File: config.mk
export PLATFORM = ihp-sg13g2
export DESIGN_NAME = iq_sweep_ctrl_flat
export DESIGN_NICKNAME = d
export VERILOG_FILES = /design/src/rtl/iq_sweep_ctrl_if.sv /design/src/rtl/iq_sweep_ctrl.sv /design/src/flat_wrapper.sv
export SDC_FILE = /design/constraint.sdc
export NUM_CORES = 1
export LEC_CHECK = 0
export BUFFER_PORTS_ARGS = -buffer_cell sg13g2_buf_2
export CAP_MARGIN = 30
export CELL_PAD_IN_SITES_DETAIL_PLACEMENT = 0
export CELL_PAD_IN_SITES_GLOBAL_PLACEMENT = 2
export CORE_MARGIN = 17
export CORE_UTILIZATION = 41
export DETAILED_ROUTE_END_ITERATION = 6
export PLACE_DENSITY = 0.89
export SETUP_SLACK_MARGIN = 0.15
export SKIP_CTS_REPAIR_TIMING = 1
export SYNTH_ARGS = -nofsm -noshare
export SYNTH_HDL_FRONTEND = slang
export SYNTH_SLANG_ARGS = --single-unit
File: constraint.sdc
create_clock -name clk -period 3.64 [get_ports clk]
set_input_delay 0.364 -clock clk [delete_from_list [all_inputs] [get_ports clk]]
set_output_delay 0.364 -clock clk [all_outputs]
set_load 0.01 [all_outputs]
File: src/rtl/iq_sweep_ctrl_if.sv
// Result handshake between the sweep controller and the downstream consumer.
// The controller drives each averaged I/Q point, and the consumer accepts it with res_ready.
interface iq_sweep_ctrl_if #(
    parameter int OUTPUT_WIDTH = 12
);
    logic                    res_valid;
    logic                    res_ready;
    logic [OUTPUT_WIDTH-1:0] res_I;
    logic [OUTPUT_WIDTH-1:0] res_Q;
    logic [15:0]             res_idx;

    modport master (
        output res_valid, res_I, res_Q, res_idx,
        input  res_ready
    );

    modport slave (
        input  res_valid, res_I, res_Q, res_idx,
        output res_ready
    );
endinterface

File: src/rtl/iq_sweep_ctrl.sv
// Steps the mixer LO across a programmed sweep and holds the mixer in reset while retuning.
// It discards CIC settling samples, averages 2^AVG_LOG2 I/Q samples per point and hands each result downstream.
module iq_sweep_ctrl #(
    parameter int PHASE_WIDTH  = 32,
    parameter int OUTPUT_WIDTH = 12,
    parameter int AVG_LOG2     = 3,
    parameter int RST_CYCLES   = 4
) (
    input  logic                           clk,
    input  logic                           RST_n,
    input  logic                           start,
    input  logic                           abort,
    input  logic [PHASE_WIDTH-1:0]         f_start,
    input  logic [PHASE_WIDTH-1:0]         f_step,
    input  logic [15:0]                    n_points,
    input  logic [15:0]                    factor_in,
    input  logic [7:0]                     settle_cnt,
    output logic [PHASE_WIDTH-1:0]         Fre_word,
    output logic [15:0]                    FACTOR,
    output logic                           mixer_rst,
    input  logic                           mix_ce,
    input  logic signed [OUTPUT_WIDTH-1:0] I_in,
    input  logic signed [OUTPUT_WIDTH-1:0] Q_in,
    iq_sweep_ctrl_if.master                res,
    output logic                           busy,
    output logic                           done
);

    localparam int ACC_W = OUTPUT_WIDTH + AVG_LOG2;
    localparam int SMP_W = AVG_LOG2 + 1;
    localparam int RST_W = (RST_CYCLES > 1) ? $clog2(RST_CYCLES) : 1;
    localparam logic [SMP_W-1:0] LAST_SAMPLE = SMP_W'((1 << AVG_LOG2) - 1);
    localparam logic [RST_W-1:0] RST_LAST    = RST_W'(RST_CYCLES - 1);

    typedef enum logic [2:0] {
        S_IDLE,
        S_RETUNE,
        S_SETTLE,
        S_CAPTURE,
        S_OUTPUT
    } state_t;

    state_t state_q, state_d;
    logic   done_d;

    logic [PHASE_WIDTH-1:0]  step_q;
    logic [15:0]             npts_q;
    logic [15:0]             idx_q;
    logic [7:0]              settle_q;
    logic [7:0]              settle_seen_q;
    logic [RST_W-1:0]        rst_cnt_q;
    logic [SMP_W-1:0]        smp_cnt_q;
    logic signed [ACC_W-1:0] acc_i_q, acc_q_q;
    logic signed [ACC_W-1:0] sum_i, sum_q;

    // Size casts keep the signedness of I_in/Q_in, so these sign-extend into the accumulator.
    assign sum_i = acc_i_q + ACC_W'(I_in);
    assign sum_q = acc_q_q + ACC_W'(Q_in);

    // NOTE: every variable written here gets its default first, so no path can infer a latch.
    always_comb begin
        state_d = state_q;
        done_d  = 1'b0;
        case (state_q)
            S_IDLE: begin
                if (start) begin
                    if (n_points == 16'd0) done_d  = 1'b1;
                    else                   state_d = S_RETUNE;
                end
            end
            S_RETUNE: begin
                if (rst_cnt_q == RST_LAST) state_d = S_SETTLE;
            end
            S_SETTLE: begin
                if (settle_q == 8'd0 || (mix_ce && settle_seen_q == settle_q - 8'd1))
                    state_d = S_CAPTURE;
            end
            S_CAPTURE: begin
                if (mix_ce && smp_cnt_q == LAST_SAMPLE) state_d = S_OUTPUT;
            end
            S_OUTPUT: begin
                if (res.res_ready) begin
                    if (idx_q == npts_q - 16'd1) begin
                        done_d  = 1'b1;
                        state_d = S_IDLE;
                    end else begin
                        state_d = S_RETUNE;
                    end
                end
            end
            default: state_d = S_IDLE;
        endcase
        if (abort) begin
            state_d = S_IDLE;
            done_d  = 1'b0;
        end
    end

    always_ff @(posedge clk or negedge RST_n) begin
        if (!RST_n) state_q <= S_IDLE;
        else        state_q <= state_d;
    end

    // NOTE: status outputs are decoded from state_d, so they are registered yet line up with the new state.
    always_ff @(posedge clk or negedge RST_n) begin
        if (!RST_n) begin
            Fre_word      <= '0;
            FACTOR        <= '0;
            mixer_rst     <= 1'b1;
            busy          <= 1'b0;
            done          <= 1'b0;
            res.res_valid <= 1'b0;
            res.res_I     <= '0;
            res.res_Q     <= '0;
            res.res_idx   <= '0;
            step_q        <= '0;
            npts_q        <= '0;
            idx_q         <= '0;
            settle_q      <= '0;
            settle_seen_q <= '0;
            rst_cnt_q     <= '0;
            smp_cnt_q     <= '0;
            acc_i_q       <= '0;
            acc_q_q       <= '0;
        end else begin
            done          <= done_d;
            busy          <= (state_d != S_IDLE);
            mixer_rst     <= (state_d == S_IDLE) || (state_d == S_RETUNE);
            res.res_valid <= (state_d == S_OUTPUT);

            rst_cnt_q <= (state_q == S_RETUNE && state_d == S_RETUNE) ? rst_cnt_q + RST_W'(1) : '0;

            if (state_q != S_SETTLE) settle_seen_q <= '0;
            else if (mix_ce)         settle_seen_q <= settle_seen_q + 8'd1;

            // Accumulators sit at zero outside CAPTURE, so they are clear on every entry.
            if (state_q != S_CAPTURE) begin
                acc_i_q   <= '0;
                acc_q_q   <= '0;
                smp_cnt_q <= '0;
            end else if (mix_ce) begin
                acc_i_q   <= sum_i;
                acc_q_q   <= sum_q;
                smp_cnt_q <= smp_cnt_q + SMP_W'(1);
            end

            if (state_q == S_CAPTURE && state_d == S_OUTPUT) begin
                res.res_I   <= OUTPUT_WIDTH'(sum_i >>> AVG_LOG2);
                res.res_Q   <= OUTPUT_WIDTH'(sum_q >>> AVG_LOG2);
                res.res_idx <= idx_q;
            end

            if (state_q == S_IDLE && state_d == S_RETUNE) begin
                step_q   <= f_step;
                npts_q   <= n_points;
                settle_q <= settle_cnt;
                idx_q    <= '0;
                Fre_word <= f_start;
                FACTOR   <= factor_in;
            end

            if (state_q == S_OUTPUT && state_d == S_RETUNE) begin
                idx_q    <= idx_q + 16'd1;
                Fre_word <= Fre_word + step_q;
            end
        end
    end

endmodule

File: src/flat_wrapper.sv
// flat-port wrapper written by rule: the top's interface ports become plain ports
module iq_sweep_ctrl_flat 
#(
    parameter int PHASE_WIDTH  = 32,
    parameter int OUTPUT_WIDTH = 12,
    parameter int AVG_LOG2     = 3,
    parameter int RST_CYCLES   = 4
)
  (clk, RST_n, start, abort, f_start, f_step, n_points, factor_in, settle_cnt, Fre_word, FACTOR, mixer_rst, mix_ce, I_in, Q_in, busy, done, res_res_valid, res_res_I, res_res_Q, res_res_idx, res_res_ready);
  iq_sweep_ctrl_if #(.OUTPUT_WIDTH(OUTPUT_WIDTH)) res_i ();
  input  logic clk;
  input  logic RST_n;
  input  logic start;
  input  logic abort;
  input  logic [PHASE_WIDTH-1:0] f_start;
  input  logic [PHASE_WIDTH-1:0] f_step;
  input  logic [15:0] n_points;
  input  logic [15:0] factor_in;
  input  logic [7:0] settle_cnt;
  output logic [PHASE_WIDTH-1:0] Fre_word;
  output logic [15:0] FACTOR;
  output logic mixer_rst;
  input  logic mix_ce;
  input  logic signed [OUTPUT_WIDTH-1:0] I_in;
  input  logic signed [OUTPUT_WIDTH-1:0] Q_in;
  output logic busy;
  output logic done;
  output wire logic [$bits(res_i.res_valid)-1:0] res_res_valid;
  output wire logic [$bits(res_i.res_I)-1:0] res_res_I;
  output wire logic [$bits(res_i.res_Q)-1:0] res_res_Q;
  output wire logic [$bits(res_i.res_idx)-1:0] res_res_idx;
  input wire logic [$bits(res_i.res_ready)-1:0] res_res_ready;
  assign res_res_valid = res_i.res_valid;
  assign res_res_I = res_i.res_I;
  assign res_res_Q = res_i.res_Q;
  assign res_res_idx = res_i.res_idx;
  assign res_i.res_ready = res_res_ready;
  iq_sweep_ctrl #(.PHASE_WIDTH(PHASE_WIDTH), .OUTPUT_WIDTH(OUTPUT_WIDTH), .AVG_LOG2(AVG_LOG2), .RST_CYCLES(RST_CYCLES)) u_core (.clk(clk), .RST_n(RST_n), .start(start), .abort(abort), .f_start(f_start), .f_step(f_step), .n_points(n_points), .factor_in(factor_in), .settle_cnt(settle_cnt), .Fre_word(Fre_word), .FACTOR(FACTOR), .mixer_rst(mixer_rst), .mix_ce(mix_ce), .I_in(I_in), .Q_in(Q_in), .res(res_i), .busy(busy), .done(done));
endmodule
==> impl_results.md, run 1 <==
* Status: completed
* Yosys warnings at 1
* Data required time of the critical path at 3.82 ns
* First-pass GRT wire length at 71300 um
* Psw at ~1500 uW
* Hold Crit Class: in -> reg
* Share of cells above drive strength 1 at between 15 and 20%
* Pwr/cell area at between 200 and 300 nW/um2
* Detailed Routing Iterations Pass 1 at 5
* Fmax at 353 MHz
* Worst slew pin tran at 0.433 ns
* Die Width at 269 um
* CTS tree: done
* Grt total ovfl at 0
* Worst Path Buf+Inv at 3
* Final Hold Fails at 0
* Worst-path fanout max at 8
* Most frequent cells in the layout: buf_2, dfrbpq_1, nor2_1
* Final setup viols at 0
* Gpl congestion at between 0.4 and 0.5
* Skew-Pair Late Insertion Delay at 0.31 ns
* Wire per inst at around 28 um
* Sequential share of power at 53.9%
* Clock-pin transition on the worst setup and hold timing paths at about 0.03 ns
* Yosys top cell area share at 45.4%
* Yosys cell types at 35
* Root buffer cell: buf_8
* Peak per-stage delay on the critical path at ~0.35 ns
* Period minus WS final at 2.83 ns
* Max-fanout violation count at 0
* Period utilisation layout at about 80%
* Total Die Area at about 72000 um2
* Tap Cells at 0
* Largest area contributor in the netlist: dfrbpq_1
* Drt via density at approximately 6.2
* Layout area overhead at 13.5%
* Sw Share at 22.4%
* Family with the most delay on the worst path: simple AND/OR/NAND/NOR gates
* Post-Syn Area per Cell at 16.4 um2
* Antenna violations before repair at 0
* Ant diodes at 0
* Initial Util at 41.9%
* Cell area after synthesis at roughly 23000 um2
* Maximum root-to-sink buffer count at 3
* Gate count after technology mapping at 1383
* Clock sink total at between 200 and 250
* WS Path Type: reg -> reg
* TritonCTS Buffers at 32
* ANT nets after route at 0
* H-tree depth at 2
* Rows at 61
* Final wirelength at 45600 um
* Flops & latches, synth at 210
* Clk network pwr share at 28.1%
* DRC Markers at 0
* Dominant cells by area after synthesis: dfrbpq_1, mux2_1, xnor2_1
* Setup TNS at 0 ns
* Largest net degree at the start of global routing at 9
* Io pins at 226
* Max cap viols at 0
* Clock skew at 0.0106 ns
* Slew Viols, Final at 0
* PortBufs at 225
* Crit path capture type: flop
* Die Y at about 270 um
* CP arrival at 3.01 ns
* Rel. slew slack at 82.7%
* Comb pwr share at 18.0%
* Commonest non-fill, non-tap cell in the layout: buf_2
* RSZ-0062 raised after global routing: no
* LEAKAGE at 1.91 uW
* Final Core Density at a little under half
* Via count at around 10000
* Internal at 5350 uW
* Core area at 54100 um2
* Post-synthesis sequential area ratio at roughly 45%
* Nets@finish at 1776
* Drt initial violations at 470
* Peak supply drop at 0.00401 V
* Total GRT Usage at 8.13%
* Critical path's most frequent cell: buf_1
* Slowest cell on crit path: o21ai_1
* Worst-path cell chain: nor4_2, nand4_1, nor4_2, nand2_2, a22oi_1, nand4_1, and3_1, o21ai_1, buf_1, buf_1, buf_1, nor3_1, a21oi_1, o21ai_1
* Vias in the first global route at about 11000
* Detail Placement HPWL at 36400 um
* Synth Net Count at ~1500
* Startpoint Class: flop
## power by group through the flow
stage	clock, uW	sequential [uW]	combinational (uW)
after global routing	2050	3750	1380
after floorplan	0	3650	992
after detailed placement	0	3740	1230
final	1940	3710	1240
after global placement	0	3730	1220
after CTS	1960	3710	1240
## cell type report
class / instances / area, um2
clock buffer: 34 / 1430
timing repair buffer: 332 / 2820
sequential: 210 / 10300
fill: 3181 / 28400
multi-input combinational: 1006 / 10800
inverter: 60 / 327
## layer usage
| layer | vias up | track usage (%) | routed length (um) | share of wire [%] |
|---|---|---|---|---|
| Metal1 | 5388 | - | - | - |
| Metal2 | 4698 | 20.4 | 25000 | 55 |
| Metal3 | 111 | 12.9 | 19900 | 44 |
| Metal4 | 0 | 0 | 714 | 1.6 |
| Metal5 | - | 0 | 0 | 0 |
## worst register-to-register path, stage delays in order (launching register included)
cell	delay, ns
dfrbpq_1	0.22
nor4_2	0.32
nand4_1	0.32
nor4_2	0.23
nand2_2	0.09
a22oi_1	0.09
nand4_1	0.16
and3_1	0.14
o21ai_1	0.35
buf_1	0.22
buf_1	0.16
buf_1	0.18
nor3_1	0.08
a21oi_1	0.07
o21ai_1	0.07
## Yosys cell counts
cell        n
a21o_1     26
a21oi_1    58
a21oi_2     1
a221oi_1   17
a22oi_1    52
and2_1     34
and3_1     14
and4_1      1
buf_1      65
buf_16      4
buf_2      18
buf_4      10
buf_8      10
dfrbpq_1  210
inv_1      60
mux2_1     97
nand2_1   124
nand2_2     1
nand2b_1   14
nand3_1    24
nand3b_1    2
nand4_1    16
nor2_1    125
nor2_2      4
nor2b_1    41
nor3_1     55
nor4_1     19
nor4_2      4
o21ai_1   105
or2_1      20
or2_2       1
or3_1       3
or4_1       4
xnor2_1    81
xor2_1     63
## metrics by stage
step	total power [uW]	instances	hold WS, ns	setup slack, ns	cell area [um2]
after floorplan	4640	1383	0.265	1.51	22700
after global placement	4950	1608	0.273	0.989	24300
after detailed placement	4970	1608	0.276	0.803	24300
after CTS	6920	1642	0.191	0.784	25700
after global routing	7180	1642	0.184	0.554	25700
final	6890	1642	0.216	0.811	25700
## state kept, by name (all words and copies together) (netlist names), 15 cells and up
name	flops
u_core.Fre_word	32
u_core.res.res_idx	16
u_core.npts_q	16
u_core.acc_i_q	15
u_core.FACTOR	16
u_core.step_q	32
u_core.acc_q_q	15
u_core.idx_q	16
## final timing paths
| path | start | endpoint | slack (ns) | cells past startpoint |
|---|---|---|---|---|
| max | u_core.npts_q[0] | u_core.Fre_word[3] | 0.81 | 14 |
| min | abort | u_core.state_q[1] | 0.22 | 2 |
| max reg2reg | u_core.npts_q[0] | u_core.Fre_word[3] | 0.81 | 14 |
| min reg2reg | u_core.res.res_Q[2] | u_core.res.res_Q[2] | 0.28 | 2 |
| max in group asynchronous | RST_n | u_core.step_q[5] | 2.29 | 5 |
| min in group asynchronous | RST_n | u_core.FACTOR[1] | 0.35 | 1 |
## logic make-up after synthesis
kind of cell / count (synthesis) / share of synthesized area, %
buffers and inverters: 167 / 6.73
DFF: 210 / 45.4
xor gates and xnor gates: 144 / 9.23
muxes: 97 / 7.77
AOI/OAI and AO/OA: 259 / 11.6
and+or+nand+nor: 506 / 19.2
Power figures use the tool's default switching activity.
==> inputs of run 2 (changes only) <==
- ABC_AREA: unset -> 1
- CORE_UTILIZATION: 41 -> 33
- PLACE_DENSITY: 0.89 -> 0.78
- clock period: 3.64 -> 2.55 ns (I/O delays scaled with it)
==> impl_results.md, run 2 <==
* Worst-path fanout max at 3 (-5)
* Compound-Gate Fraction of Synth Area at 8.93% (-2.7 points)
* Synth Net Count at 1385 (-8.7%)
* Detail Placement HPWL at 35100 um (-3.6%)
* Total GRT Usage at 6.94% (-1.2 points)
* Peak supply drop at 0.0121 V (+200%)
* Vias in the first global route at 9629 (-9.1%)
* Flops & latches, synth at 210 (unchanged)
* Rel. slew slack at 86.0% (+3.2 points)
* Min-Delay Startpoint: f_step[12]
* Commonest non-fill, non-tap cell in the layout: buf_2
* Maximum root-to-sink buffer count at 3 (unchanged)
* Fin worst setup slack at -0.421 ns (-1.23 ns)
* Hold Crit Class: in -> reg
* Largest area contributor in the netlist: dfrbpq_1
* Clock-pin transition on the worst setup and hold timing paths at 0.03 ns (about the same)
* Main synth FF type: dfrbpq_1
* Main combinational cell family by area after synthesis: simple AND/OR/NAND/NOR gates
* Routing usage on Metal4 at 0% (unchanged)
* CP arrival at 3.14 ns (+0.13 ns)
* Status: finished with violations
* WHS Endpoint: u_core.step_q[12]
* Cell area after synthesis at 20400 um2 (-10%)
* Io pins at 226 (unchanged)
* Final wirelength at 44500 um (-2.4%)
* Wire per inst at 26.2 um (-5.7%)
* Detailed Routing Iterations Pass 1 at 4 (-1)
* Ant diodes at 0 (unchanged)
* Yosys top cell area share at 50.5% (+5.1 points)
* Most frequent cells in the layout: buf_2, dfrbpq_1, buf_1
* Max-fanout violation count at 0 (unchanged)
* Fmax at 337 MHz (-4.8%)
* Drt via density at 5.45 (-12%)
* Busiest layer in global routing: Metal2
* Antenna violations before repair at 0 (unchanged)
* First-pass GRT wire length at 65200 um (-8.5%)
* Rows at 65 (+6.6%)
* Period utilisation layout at 117% (+39 points)
* Mux contribution to synthesized area at 7.13% (-0.64 points)
* Die Width at 282 um (+4.9%)
* Tap Cells at 0 (unchanged)
* ANT nets after route at 0 (unchanged)
* DRC Markers at 0 (unchanged)
* Simple-gate share of the synthesized area at 19.2% (-0.065 points)
* Metal2 usage at 15.4% (-5.0 points)
* GR Util Metal3 at 12.5% (-0.32 points)
* CTS tree: done
* Non-Filler Instances at 1699 (+3.5%)
* Total Die Area at 79700 um2 (+10%)
* Critical path's most frequent cell: buf_1
* Yosys cell types at 34 (-2.9%)
* R2r startpoint: u_core.step_q[1]
* H-tree depth at 2 (unchanged)
* Failing checks: negative setup slack
* Post-Syn Area per Cell at 16.3 um2 (-0.66%)
* Clock sink total at 210 (unchanged)
* Crit path capture type: flop
* Final Core Density at 43.5% (-4.0 points)
* Period minus WS final at 2.97 ns (+0.142 ns)
* Largest net degree at the start of global routing at 9 (unchanged)
* Root buffer cell: buf_8
* Nets@finish at 1833 (+3.2%)
* Final Hold Fails at 0 (unchanged)
* Post-synthesis sequential area ratio at 50.5% (+5.1 points)
* Pwr/cell area at 380 nW/um2 (+42%)
* Grt total ovfl at 0 (unchanged)
* Dominant cells by area after synthesis: dfrbpq_1, mux2_1, nand2_1
* Hold Crit Depth at 3 (+1)
* RSZ-0062 raised after global routing: yes
* Clock skew at 0.00906 ns (-0.00153 ns)
* Via count at 9258 (-9.2%)
* Startpoint Class: flop
* Register-to-Register Path Depth at 35 (+21)
* Layout area overhead at 30.1%
* Post-synthesis xor/xnor area fraction at 7.06% (-2.2 points)
* Commonest cells post-synth: dfrbpq_1, nand2_1, inv_1, nor2_1, o21ai_1
* Cells after DPL at 1591 (-1.1%)
* Core area at 60900 um2 (+12%)
* Data required time of the critical path at 2.71 ns (-1.11 ns)
* Slowest cell on crit path: dfrbpq_2
* WS Path Type: reg -> reg
* Gpl congestion at 0.573 (+16%)
* Yosys warnings at 1 (unchanged)
* Worst slew pin tran at 0.352 ns (-0.0810 ns)
* Share of cells above drive strength 1 at 24.5% (+8.0 points)
* Largest regs: u_core.Fre_word x32, u_core.step_q x32
* Max cap viols at 0 (unchanged)
* Most frequent cell after synthesis: dfrbpq_1
* Final setup viols at 5 (+5)
* Final instance area at 26500 um2 (+3.0%)
* Gate count after technology mapping at 1251 (-9.5%)
* Slew Viols, Final at 0 (unchanged)
* Die Y at 282 um (+4.9%)
* Reg2Reg Setup Slack at -0.42 ns (-1.23 ns)
* Peak per-stage delay on the critical path at 0.20 ns (-0.15 ns)
* Skew-Pair Late Insertion Delay at 0.30 ns (about the same)
* LEAKAGE at 2.33 uW (+22%)
* Initial Util at 33.5% (-8.4 points)
* TritonCTS Buffers at 32 (unchanged)
* Drt initial violations at 267 (-43%)
* Placed cell area at 23200 um2 (-4.6%)
* PortBufs at 225 (unchanged)
* R2R Path End: u_core.Fre_word[4]
[run 2: how the worst max path moves through the flow]
| stage | to | cells after the start | slack (ns) | start |
|---|---|---|---|---|
| floorplan | u_core.npts_q[10] | 31 | 0.12 | u_core.npts_q[1] |
| global placement | u_core.npts_q[0] | 29 | -0.12 | u_core.npts_q[1] |
| detailed placement | u_core.npts_q[2] | 29 | -0.18 | u_core.npts_q[1] |
| CTS | u_core.npts_q[2] | 29 | -0.20 | u_core.npts_q[1] |
| global route | u_core.Fre_word[4] | 35 | -0.62 | u_core.Fre_word[0] |
| finish | u_core.Fre_word[4] | 35 | -0.42 | u_core.step_q[1] |
[run 2: cell type report]
class / count / area, um2
multi-input cells: 852 / 8820
fillers: 3725 / 34400
inverters: 150 / 860
clock buffers: 34 / 1430
repair buffers: 453 / 5070
flip-flops and latches: 210 / 10300
[run 2: per-layer routing]
| layer | vias up | part of all wire, % | wire length, um |
|---|---|---|---|
| Metal5 | - | 0 | 0 |
| Metal4 | 0 | 0.73 | 323 |
| Metal3 | 72 | 48 | 21400 |
| Metal2 | 4065 | 51 | 22800 |
| Metal1 | 5121 | - | - |
[run 2: cell families (layout without fill, tap and decap cells)]
kind of cell / count (synthesis) / count (layout)
xor+xnor: 99 / 99
buf+inv: 189 / 637
flops: 210 / 210
mux: 80 / 80
compound gates: 192 / 192
simple gates: 481 / 481
[run 2: critical path, delay by kind of cell, from the launching register on]
family,cells,cell delay [ns]
AOI/OAI and AO/OA,2,0.29
xor gates and xnor gates,1,0.11
buffers and inverters,28,1.98
DFF,1,0.20
and+or+nand+nor,4,0.24
[run 2: report_power, final]
group | total, uW | internal (uW) | switching (uW)
combinational | 2040 | 1070 | 971
clock | 2760 | 1790 | 968
sequential | 5270 | 5040 | 236
[run 2: metrics by stage]
step	hold slack, ns	setup WS, ns	total power, uW	setup TNS, ns
after detailed placement	0.266	-0.180	7030	-11.46
final	0.113	-0.421	10100	-0.466
after global routing	0.0810	-0.623	10500	-30.06
after global placement	0.262	-0.119	7010	-6.51
after floorplan	0.244	0.118	6390	0
after CTS	0.0867	-0.203	9810	-13.54
==> inputs of run 3 (changes only) <==
- CAP_MARGIN: 30 -> unset
- CORE_UTILIZATION: 33 -> 37
- PLACE_DENSITY: 0.78 -> 0.83
- clock period: 2.55 -> 2.9 ns (I/O delays scaled with it)
==> impl_results.md, run 3 (synthesis gave the netlist of run 2 again) <==
* DRC Markers at 0 (unchanged)
* Fin worst setup slack at 0.134 ns (+0.555 ns)
* Period minus WS final at 2.77 ns (-0.205 ns)
* Gpl congestion at 0.571 (-0.35%)
* Ant diodes at 0 (unchanged)
* Crit path capture type: flop
* Final instance area at 24800 um2 (-6.4%)
* Rel. slew slack at 87.4% (+1.5 points)
* LEAKAGE at 1.97 uW (-16%)
* Via count at 8829 (-4.6%)
* Peak supply drop at 0.00483 V (-60%)
* Most frequent cells in the layout: buf_2, dfrbpq_1, nand2_1
* Status: completed
* Drt initial violations at 280 (+4.9%)
* Critical path's most frequent cell: nor2_2
* Clock sink total at 210 (unchanged)
* Maximum root-to-sink buffer count at 3 (unchanged)
* Worst slew pin tran at 0.316 ns (-0.0365 ns)
* Area of the multi-input gates at 8710 um2 (-1.3%)
* Detail Placement HPWL at 32600 um (-7.2%)
* R2r startpoint: u_core.npts_q[2]
* Worst-path fanout max at 7 (+4)
* Reg2Reg Setup Slack at 0.13 ns (+0.56 ns)
* Grt total ovfl at 0 (unchanged)
* Vias in the first global route at 9490 (-1.4%)
* CTS tree: done
* Worst Path Buf+Inv at 12 (-57%)
* Critical Path End: u_core.step_q[14]
* Wire per inst at 25.6 um (-2.5%)
* Min-Delay Startpoint: abort
* Final Hold Fails at 0 (unchanged)
* Hold Crit Class: in -> reg
* Psw at 1780 uW (-18%)
* Register area at 10300 um2 (about the same)
* CP startpoint: u_core.npts_q[2]
* Sequential share of power at 54.3% (+1.9 points)
* Sw Share at 20.9% (-0.72 points)
* Family with the most delay on the worst path: simple AND/OR/NAND/NOR gates
* Nets@finish at 1730 (-5.6%)
* TritonCTS Buffers at 32 (unchanged)
* Total GRT Usage at 7.21% (+0.27 points)
* Internal at 6750 uW (-14%)
* Rows at 61 (-6.2%)
* Commonest non-fill, non-tap cell in the layout: buf_2
* Placed cell area at 22600 um2 (-2.5%)
* Final Core Density at 45.9% (+2.4 points)
* Final setup viols at 0 (-5)
* Pre-CTS setup slack at 0.0112 ns (+0.191 ns)
* Period utilisation layout at 95.4% (-21 points)
* Detailed Routing Iterations Pass 1 at 4 (unchanged)
* Pwr/cell area at 344 nW/um2 (-9.4%)
* Die Width at 269 um (-4.9%)
* Layout area overhead at 21.9%
* Final wirelength at 40800 um (-8.4%)
* Initial Util at 37.7% (+4.2 points)
* Drt via density at 5.53 (+1.5%)
* Largest regs: u_core.Fre_word x32, u_core.step_q x32
* First-pass GRT wire length at 62100 um (-4.9%)
* Register-to-Register Path Depth at 32 (-8.6%)
* H-tree depth at 2 (unchanged)
* Antenna violations before repair at 0 (unchanged)
* ANT nets after route at 0 (unchanged)
* Max-fanout violation count at 0 (unchanged)
* Die Y at 269 um (-4.9%)
* Startpoint Class: flop
* Io pins at 226 (unchanged)
* Clock skew at 0.00735 ns (-0.00171 ns)
* Core area at 54000 um2 (-11%)
* Total Die Area at 72100 um2 (-9.5%)
* Peak per-stage delay on the critical path at 0.19 ns (about the same)
* CP arrival at 2.95 ns (-0.19 ns)
* Largest net degree at the start of global routing at 9 (unchanged)
* Filler cells at 3277 (-12%)
* Skew-Pair Late Insertion Delay at 0.30 ns (about the same)
* Clock-pin transition on the worst setup and hold timing paths at 0.03 ns (about the same)
* Comb pwr share at 17.5% (-2.7 points)
* Clk network pwr share at 28.1% (+0.7 points)
* R2R Path End: u_core.step_q[14]
* Levels on crit path at 32 (-8.6%)
* WS Path Type: reg -> reg
* Root buffer cell: buf_8
* Slew Viols, Final at 0 (unchanged)
* Tap Cells at 0 (unchanged)
* Slowest cell on crit path: dfrbpq_2
* Fmax at 361 MHz (+7.4%)
* PortBufs at 225 (unchanged)
* Final hold slack at 0.153 ns (+0.0397 ns)
* Share of cells above drive strength 1 at 22.6% (-1.9 points)
* Data required time of the critical path at 3.08 ns (+0.37 ns)
* Final Total Pwr at 8540 uW (-15%)
* RSZ-0062 raised after global routing: yes
* Max cap viols at 0 (unchanged)
## run 3: layer usage
layer / wire length (um) / global-route usage (%) / vias to the layer above
Metal1: - / - / 4919
Metal2: 20500 / 15.8 / 3885
Metal4: 70 / 0 / 0
Metal3: 20200 / 13.2 / 25
Metal5: 0 / 0 / -
## run 3: how the worst min path moves through the flow
stage,slack [ns],to,cells after the start
2_1_floorplan,0.24,u_core.rst_cnt_q[0],1
3_3_place_gp,0.26,u_core.rst_cnt_q[0],1
3_5_place_dp,0.26,u_core.rst_cnt_q[0],1
4_1_cts,0.12,u_core.state_q[1],2
5_1_grt,0.12,u_core.done,2
6_report,0.15,u_core.state_q[1],2
## run 3: through the flow
stage	std cells	TNS, ns
floorplan	1251	0
global placement	1527	0
detailed placement	1527	0
CTS	1561	0
global route	1596	-4.20
finish	1596	0
## run 3: area by class of cell
type,instances,share of cell area [%]
Sequential cell,210,41.5
Multi-Input combinational cell,852,35.1
Timing Repair Buffer,350,14.1
Clock buffer,34,5.78
Inverter,150,3.47
## run 3: power groups by stage
| stage | clock (uW) | sequential (uW) | combinational (uW) |
|---|---|---|---|
| floorplan | 0 | 4650 | 966 |
| global placement | 0 | 4670 | 1410 |
| detailed placement | 0 | 4670 | 1420 |
| CTS | 2450 | 4650 | 1420 |
| global route | 2550 | 4680 | 1680 |
| finish | 2400 | 4640 | 1500 |
## run 3: worst register-to-register path, delay by kind of cell (launching register included)
family / cells / stage delay [ns]
and+or+nand+nor: 16 / 1.36
buffers and inverters: 12 / 0.77
AOI/OAI and AO/OA: 3 / 0.22
DFF: 1 / 0.19
muxes: 1 / 0.15
